**src/rtl/banco_mem_pkg.sv**
```systemverilog
// Shared definitions for the parametrised data-memory bank of the nRisc
// datapath: sequencer states and the default geometry used by the datapath top.
package banco_mem_pkg;

  // LIMPA: clear sequencer running; PRONTO: normal read/write service.
  typedef enum logic {
    LIMPA  = 1'b0,
    PRONTO = 1'b1
  } estado_t;

  localparam int BM_DATA_W = 8;
  localparam int BM_ADDR_W = 8;
  localparam int BM_DEPTH  = 256;

endpackage

```
**src/rtl/banco_mem_param_if.sv**
```systemverilog
// Bus between the ALU/address path (master) and the memory bank (slave).
interface banco_mem_param_if #(
  parameter int DATA_W = 8,
  parameter int ADDR_W = 8
);
  logic [ADDR_W-1:0] endereco;
  logic [DATA_W-1:0] dado;
  logic              escreverMem;
  logic              lerMem;
  logic [DATA_W-1:0] out;
  logic              out_valido;
  logic              ocupado;
  logic              ender_invalido;
  logic              erro_paridade;

  modport master (
    output endereco, dado, escreverMem, lerMem,
    input  out, out_valido, ocupado, ender_invalido, erro_paridade
  );

  modport slave (
    input  endereco, dado, escreverMem, lerMem,
    output out, out_valido, ocupado, ender_invalido, erro_paridade
  );
endinterface

```
**src/rtl/banco_mem_array.sv**
```systemverilog
// Storage array: one write port, one registered read port with write-first
// bypass, and an optional per-word even-parity bit (macro BANCO_MEM_PARITY_EN).
module banco_mem_array #(
  parameter int DATA_W = 8,
  parameter int ADDR_W = 8,
  parameter int DEPTH  = 256
) (
  input  logic              clock,
  input  logic              reset_n,
  input  logic              we_i,
  input  logic [ADDR_W-1:0] waddr_i,
  input  logic [DATA_W-1:0] wdata_i,
  input  logic              re_i,
  input  logic [ADDR_W-1:0] raddr_i,
  input  logic              rzero_i,
  output logic [DATA_W-1:0] rdata_o,
  output logic              par_err_o
);

  logic [DATA_W-1:0] mem [DEPTH];
  logic [DATA_W-1:0] rdata_q, rdata_d;
  logic              bypass;

  assign bypass = we_i && (waddr_i == raddr_i);

  // Write port: word stored exactly as presented.
  always_ff @(posedge clock) begin
    if (we_i) mem[waddr_i] <= wdata_i;
  end

  // Read data select: out-of-range reads give zero, same-address write wins.
  always_comb begin
    rdata_d = rdata_q;
    if (re_i) begin
      if (rzero_i)     rdata_d = '0;
      else if (bypass) rdata_d = wdata_i;
      else             rdata_d = mem[raddr_i];
    end
  end

  // Read register: holds its value when no read is requested.
  always_ff @(posedge clock) begin
    if (!reset_n) rdata_q <= '0;
    else          rdata_q <= rdata_d;
  end

  assign rdata_o = rdata_q;

`ifdef BANCO_MEM_PARITY_EN
  logic par_mem [DEPTH];
  logic par_err_q, par_err_d;

  // Parity port: even parity computed on every write, including the clear.
  always_ff @(posedge clock) begin
    if (we_i) par_mem[waddr_i] <= ^wdata_i;
  end

  // Parity check only on real in-range array reads; bypassed data is fresh.
  always_comb begin
    par_err_d = 1'b0;
    if (re_i && !rzero_i && !bypass) par_err_d = (par_mem[raddr_i] != ^mem[raddr_i]);
  end

  // Parity error flag: one-cycle pulse alongside the read strobe.
  always_ff @(posedge clock) begin
    if (!reset_n) par_err_q <= 1'b0;
    else          par_err_q <= par_err_d;
  end

  assign par_err_o = par_err_q;
`else
  assign par_err_o = 1'b0;
`endif

endmodule

```
**src/rtl/banco_mem_param.sv**
```systemverilog
// Parametrised data-memory bank (successor of bancoMem). After reset a
// sequencer writes INIT_VAL to every word while ocupado is high; afterwards
// reads are registered (1-cycle latency, out_valido strobe), read-during-write
// is write-first and addresses >= DEPTH raise ender_invalido.
// Optional parity storage/check is enabled with macro BANCO_MEM_PARITY_EN.
module banco_mem_param
  import banco_mem_pkg::*;
#(
  parameter int                DATA_W   = BM_DATA_W,
  parameter int                ADDR_W   = BM_ADDR_W,
  parameter int                DEPTH    = BM_DEPTH,
  parameter logic [DATA_W-1:0] INIT_VAL = '0
) (
  input  logic              clock,
  input  logic              reset_n,
  banco_mem_param_if.slave  bus
);

  // ptr is one bit wider so DEPTH == 2**ADDR_W still compares cleanly.
  localparam logic [ADDR_W:0] DEPTH_W = (ADDR_W+1)'(DEPTH);
  localparam logic [ADDR_W:0] LAST_W  = (ADDR_W+1)'(DEPTH - 1);

  estado_t           state_q, state_d;
  logic [ADDR_W:0]   ptr_q, ptr_d;
  logic              ocupado_q;
  logic              out_valido_q;
  logic              ender_invalido_q;

  logic              clr_we;
  logic              pronto;
  logic              in_range;
  logic              arr_we, arr_re;
  logic [ADDR_W-1:0] arr_waddr;
  logic [DATA_W-1:0] arr_wdata;
  logic [DATA_W-1:0] arr_rdata;
  logic              arr_par_err;

  assign pronto   = (state_q == PRONTO);
  assign in_range = ({1'b0, bus.endereco} < DEPTH_W);

  // Next-state logic for the clear sequencer.
  always_comb begin
    state_d = state_q;
    ptr_d   = ptr_q;
    clr_we  = 1'b0;
    case (state_q)
      LIMPA: begin
        clr_we = 1'b1;
        ptr_d  = ptr_q + 1'b1;
        if (ptr_q == LAST_W) state_d = PRONTO;
      end
      PRONTO: begin
        state_d = PRONTO;
      end
      default: state_d = LIMPA;
    endcase
  end

  // Array port muxing; nothing reaches the array in a reset cycle.
  always_comb begin
    arr_we    = 1'b0;
    arr_re    = 1'b0;
    arr_waddr = bus.endereco;
    arr_wdata = bus.dado;
    if (reset_n) begin
      if (clr_we) begin
        arr_we    = 1'b1;
        arr_waddr = ptr_q[ADDR_W-1:0];
        arr_wdata = INIT_VAL;
      end else if (pronto) begin
        arr_we = bus.escreverMem && in_range;
        arr_re = bus.lerMem;
      end
    end
  end

  // State, pointer and status flags.
  always_ff @(posedge clock) begin
    if (!reset_n) begin
      state_q          <= LIMPA;
      ptr_q            <= '0;
      ocupado_q        <= 1'b1;
      out_valido_q     <= 1'b0;
      ender_invalido_q <= 1'b0;
    end else begin
      state_q          <= state_d;
      ptr_q            <= ptr_d;
      ocupado_q        <= (state_d == LIMPA);
      out_valido_q     <= arr_re;
      ender_invalido_q <= pronto && (bus.lerMem || bus.escreverMem) && !in_range;
    end
  end

  banco_mem_array #(
    .DATA_W (DATA_W),
    .ADDR_W (ADDR_W),
    .DEPTH  (DEPTH)
  ) u_array (
    .clock     (clock),
    .reset_n   (reset_n),
    .we_i      (arr_we),
    .waddr_i   (arr_waddr),
    .wdata_i   (arr_wdata),
    .re_i      (arr_re),
    .raddr_i   (bus.endereco),
    .rzero_i   (!in_range),
    .rdata_o   (arr_rdata),
    .par_err_o (arr_par_err)
  );

  assign bus.out            = arr_rdata;
  assign bus.out_valido     = out_valido_q;
  assign bus.ocupado        = ocupado_q;
  assign bus.ender_invalido = ender_invalido_q;
  assign bus.erro_paridade  = arr_par_err;

endmodule

```
**src/flat_wrapper.sv**
```systemverilog
// flat-port wrapper written by rule: the top's interface ports become plain ports
module banco_mem_param_flat import banco_mem_pkg::*;
#(
  parameter int                DATA_W   = BM_DATA_W,
  parameter int                ADDR_W   = BM_ADDR_W,
  parameter int                DEPTH    = BM_DEPTH,
  parameter logic [DATA_W-1:0] INIT_VAL = '0
)
  (clock, reset_n, bus_endereco, bus_dado, bus_escreverMem, bus_lerMem, bus_out, bus_out_valido, bus_ocupado, bus_ender_invalido, bus_erro_paridade);
  banco_mem_param_if #(.DATA_W(DATA_W), .ADDR_W(ADDR_W)) bus_i ();
  input  logic clock;
  input  logic reset_n;
  input wire logic [$bits(bus_i.endereco)-1:0] bus_endereco;
  input wire logic [$bits(bus_i.dado)-1:0] bus_dado;
  input wire logic [$bits(bus_i.escreverMem)-1:0] bus_escreverMem;
  input wire logic [$bits(bus_i.lerMem)-1:0] bus_lerMem;
  output wire logic [$bits(bus_i.out)-1:0] bus_out;
  output wire logic [$bits(bus_i.out_valido)-1:0] bus_out_valido;
  output wire logic [$bits(bus_i.ocupado)-1:0] bus_ocupado;
  output wire logic [$bits(bus_i.ender_invalido)-1:0] bus_ender_invalido;
  output wire logic [$bits(bus_i.erro_paridade)-1:0] bus_erro_paridade;
  assign bus_i.endereco = bus_endereco;
  assign bus_i.dado = bus_dado;
  assign bus_i.escreverMem = bus_escreverMem;
  assign bus_i.lerMem = bus_lerMem;
  assign bus_out = bus_i.out;
  assign bus_out_valido = bus_i.out_valido;
  assign bus_ocupado = bus_i.ocupado;
  assign bus_ender_invalido = bus_i.ender_invalido;
  assign bus_erro_paridade = bus_i.erro_paridade;
  banco_mem_param #(.DATA_W(DATA_W), .ADDR_W(ADDR_W), .DEPTH(DEPTH), .INIT_VAL(INIT_VAL)) u_core (.clock(clock), .reset_n(reset_n), .bus(bus_i));
endmodule
```
**config.mk**
```make
export PLATFORM = asap7
export DESIGN_NAME = banco_mem_param_flat
export DESIGN_NICKNAME = d
export VERILOG_FILES = /design/src/rtl/banco_mem_pkg.sv /design/src/rtl/banco_mem_param_if.sv /design/src/rtl/banco_mem_array.sv /design/src/rtl/banco_mem_param.sv /design/src/flat_wrapper.sv
export SDC_FILE = /design/constraint.sdc
export NUM_CORES = 2
export LEC_CHECK = 0
export BUFFER_PORTS_ARGS = -buffer_cell BUFx2_ASAP7_75t_R
export CAP_MARGIN = 20
export CORE_MARGIN = 0.5
export CORE_UTILIZATION = 29
export CORNER = BC
export CTS_CLUSTER_DIAMETER = 30
export CTS_CLUSTER_SIZE = 10
export DETAILED_ROUTE_END_ITERATION = 8
export HOLD_SLACK_MARGIN = 2.0
export PLACE_DENSITY = 0.49
export REMOVE_ABC_BUFFERS = 1
export SYNTH_ARGS = -nofsm -noshare
export SYNTH_HDL_FRONTEND = slang
export SYNTH_HIERARCHICAL = 1
export SYNTH_MINIMUM_KEEP_SIZE = 0
export SYNTH_SLANG_ARGS = --single-unit
```
**constraint.sdc**
```tcl
# times in ps, capacitances in fF
create_clock -name clock -period 600 [get_ports clock]
set_input_delay 90 -clock clock [delete_from_list [all_inputs] [get_ports clock]]
set_output_delay 90 -clock clock [all_outputs]
set_load 10 [all_outputs]
```
==> impl_metrics.csv <==
group,metric,value,unit
sta,drv_slew,35,
global_routing,overflow,0,
worst_setup_path,startpoint,"bus_endereco[1]",
worst_setup_path,cp-endpoint,"u_core/u_array/rdata_o[5]",
sta,final.period_utilization,88.2,%
global_routing,grt_max_degree,107,
worst_setup_path,cpLargestDelayFamily,"compound AO/OA/AOI/OAI gates",
power_and_ir_drop,power.leakage,0.956,uW
yosys,synth_area,1400,sq um
sta,setup_viol_count_final,0,
cts,cts_sinks,2068,
cts,clk_pin_slew_worst_paths,10,ps
sta,clock_skew,12.2,ps
yosys,yosysUniqueCellTypes,43,
worst_setup_path,cp_max_fo,58,
sta,timing.fmax,1.89,GHz
drt,drtPass1Iterations,4,
sta,tns,0,ps
place,port_buffers,29,
sta,rsz0062_at_grt,"no",
drt,wl_per_cell,3.66,um
worst_setup_path,startpoint_type,"primary input",
sta,hold_ws,36.5,ps
run,drv_cap,0,
cts,root_buffer,"BUFx16f",
yosys,synthCells,10900,
worst_setup_path,cp_common_cell,"AO221x1",
global_routing,grt_usage,9.42,%
die,start_util,29.1,%
yosys,synth-async-reset-ratio,0,%
cts,cts_buffer_depth,4,
drt,vias,97100,
power_and_ir_drop,power.internal,11900,uW
final_layout,syn2layout_area_growth,4.94,%
drt,wirelength,40700,um
worst_setup_path,max_stage_delay,63,ps
worst_setup_path,critPathArrivalTime,624,ps
place,place_ws,31.3,ps
power_and_ir_drop,p_clk_share,47.2,%
yosys,ys_seq_area_share,43.0,%
yosys,yosysMostFrequentCell,"AO21x1",
final_layout,layout.cells.non_filler,11100,
drt,post-route-drc-count,0,
global_routing,grt_pass1_wl,56500,um
sta,slew_headroom,-27.2,%
global_routing,grt_pass1_vias,82800,
drt,drt_iter0_drc,1996,
final_layout,finalNetCount,10400,
yosys,synth_flop_cell,"DFFHQNx1",
yosys,synth_common_cells,"AO21x1, DFFHQNx1, NOR2x1",
yosys,synth_top_cell_by_area,"DFFHQNx1",
worst_setup_path,crit_required,695,ps
place,dp.cells,10900,
yosys,synth.area.top_cells,"DFFHQNx1, AO21x1, NOR2x1",
power_and_ir_drop,seqPwrFrac,41.0,%
place,place_congestion,0.569,
worst_setup_path,r2r_slack,156,ps
power_and_ir_drop,irDropWorstVdd,0.00428,V
run_status,failed_checks,"slew limit",
worst_setup_path,timing.rr.end,"u_core/u_array/mem[86][6]",
final_layout,drive_above_1_share,20.2,%
run_status,outcome,"finished, violations left",
yosys,synth_top_area_share,43.0,%
cts,cts_hold_buf,2,
drt,vias_per_cell,8.73,
min_path,hp-class,"reg -> reg",
die,core_area,4820,sq um
worst_setup_path,rr_startpoint,"u_core/pronto",
power_and_ir_drop,switching_share,22.3,%
yosys,synth.avg_cell_area,0.129,sq um
worst_setup_path,ff2ff_path_depth,9,
sta,fin_crit,529,ps
sta,worst_pin_slew,407,ps
worst_setup_path,path_cells,"BUFx8 -> INVx6 -> AND2x2 -> BUFx6f -> OA211x2 -> OR4x1 -> AND3x1 -> OA33x2 -> AO221x1 -> AO221x1",
die,die_x,70.5,um
power_and_ir_drop,netSwitchingPower,3430,uW
cts,cts_tree,"built",
cts,h-tree-depth,4,
worst_setup_path,worst-path-stages,10,
cts,clkLatencyLatePin,105,ps
drt,ant_nets,0,
sta,hold_viol,0,
yosys,yosysWarnings,34,
die,num_rows,257,
yosys,synth_seq_cells,2068,
power_and_ir_drop,combPwrFrac,11.8,%
die,die_y,70.5,um
worst_setup_path,critical_path.slowest_cell,"INVx6",
place,dpl.hpwl,25100,um
worst_setup_path,worst-path-buf-inv,3,
cts,cts_setup_buffers,0,
final_layout,antenna_cells,0,
die,die_area,4980,sq um
cts,numCtsBuffers,228,
worst_setup_path,crit_type,"in -> reg",
cts,ctsResizeCount,0,
die,ios,32,
sta,setup_slack,71.0,ps
power_and_ir_drop,powerDensity,10400,nW/um^2
worst_setup_path,crit_path_end_kind,"register",
final_layout,utilization,30.5,%
-- state kept, by name (all words and copies together), names as in the netlist --
signal / cells
u_core/u_array/rdata_o: 8
u_core/bus.ocupado: 1
u_core/u_array/mem: 2048
u_core/ptr_q: 9
u_core/pronto: 1
u_core/bus.out_valido: 1
-- cell families after synthesis --
logic type	after synthesis	synth area share [%]
xor+xnor	7	0.0801
buf+inv	1528	7.29
simple gates	3779	23.8
flops	2068	43.0
other cells	2	0.00624
compound gates	3528	25.9
-- metal layers --
metal  vias up  routed length (um)  global-route usage (%)
M6           0                  13                  0.0297
M2       55800               17300                    23.7
M4         493                3730                    2.32
M1       35400                   -                       -
M3        5426               18900                    18.6
M5           2                 691                    1.20
M7           -                   0                       0
-- cells in the final DEF, fill, tap and decap left out, drive strengths merged, types with 2 or more instances in the layout --
cell type	instances
XNOR2	5
OA211	665
AO32	23
OA21	127
AO221	47
AO211	8
AOI21	11
AO33	30
OAI21	102
NAND2	718
DFFHQN	2068
OA222	2
XOR2	2
INV	490
TIELO	3
NOR2	1972
AND2	399
AOI211	201
CKINVDC	7
AND5	6
OR5	5
OA31	6
OA221	12
OR4	144
OR3	40
BUF	468
AND3	177
AND4	14
AO21	2248
OA33	41
OR2	304
-- power by group through the flow --
stage	clock, uW	combinational [uW]	sequential (uW)
floorplan	0	1420	6420
global placement	0	1780	6450
detailed placement	0	1790	6450
CTS	7300	1800	6300
global route	7500	1880	6320
finish	7250	1810	6300
-- worst min path at each step --
stage,from,end,slack [ps],depth (start not counted)
6_report,u_core/u_array/mem[1][5],u_core/u_array/mem[1][5],37,1
5_1_grt,bus_dado[5],u_core/u_array/mem[32][5],27,3
4_1_cts,bus_lerMem,u_core/bus.out_valido,14,4
3_5_place_dp,u_core/u_array/mem[1][5],u_core/u_array/mem[1][5],36,1
3_3_place_gp,u_core/u_array/mem[1][5],u_core/u_array/mem[1][5],35,1
2_1_floorplan,u_core/u_array/mem[1][5],u_core/u_array/mem[1][5],34,1
-- per-stage QoR --
step	total power [uW]	cell area, sq um
finish	15400	1470
global route	15700	1470
CTS	15400	1470
detailed placement	8240	1370
global placement	8230	1370
floorplan	7840	1320
-- cell type report --
type | instances | area, sq um
Clock buffer | 229 | 97.9
Multi-Input combinational cell | 7314 | 698
Tie cell | 3 | 0.131
Clock inverter | 10 | 3.56
Timing Repair Buffer | 239 | 25.1
Sequential cell | 2068 | 603
Fill cell | 20500 | 3350
Inverter | 487 | 21.6
Tap cell | 773 | 22.5
Note: power is estimated with default switching activity, not from simulation.
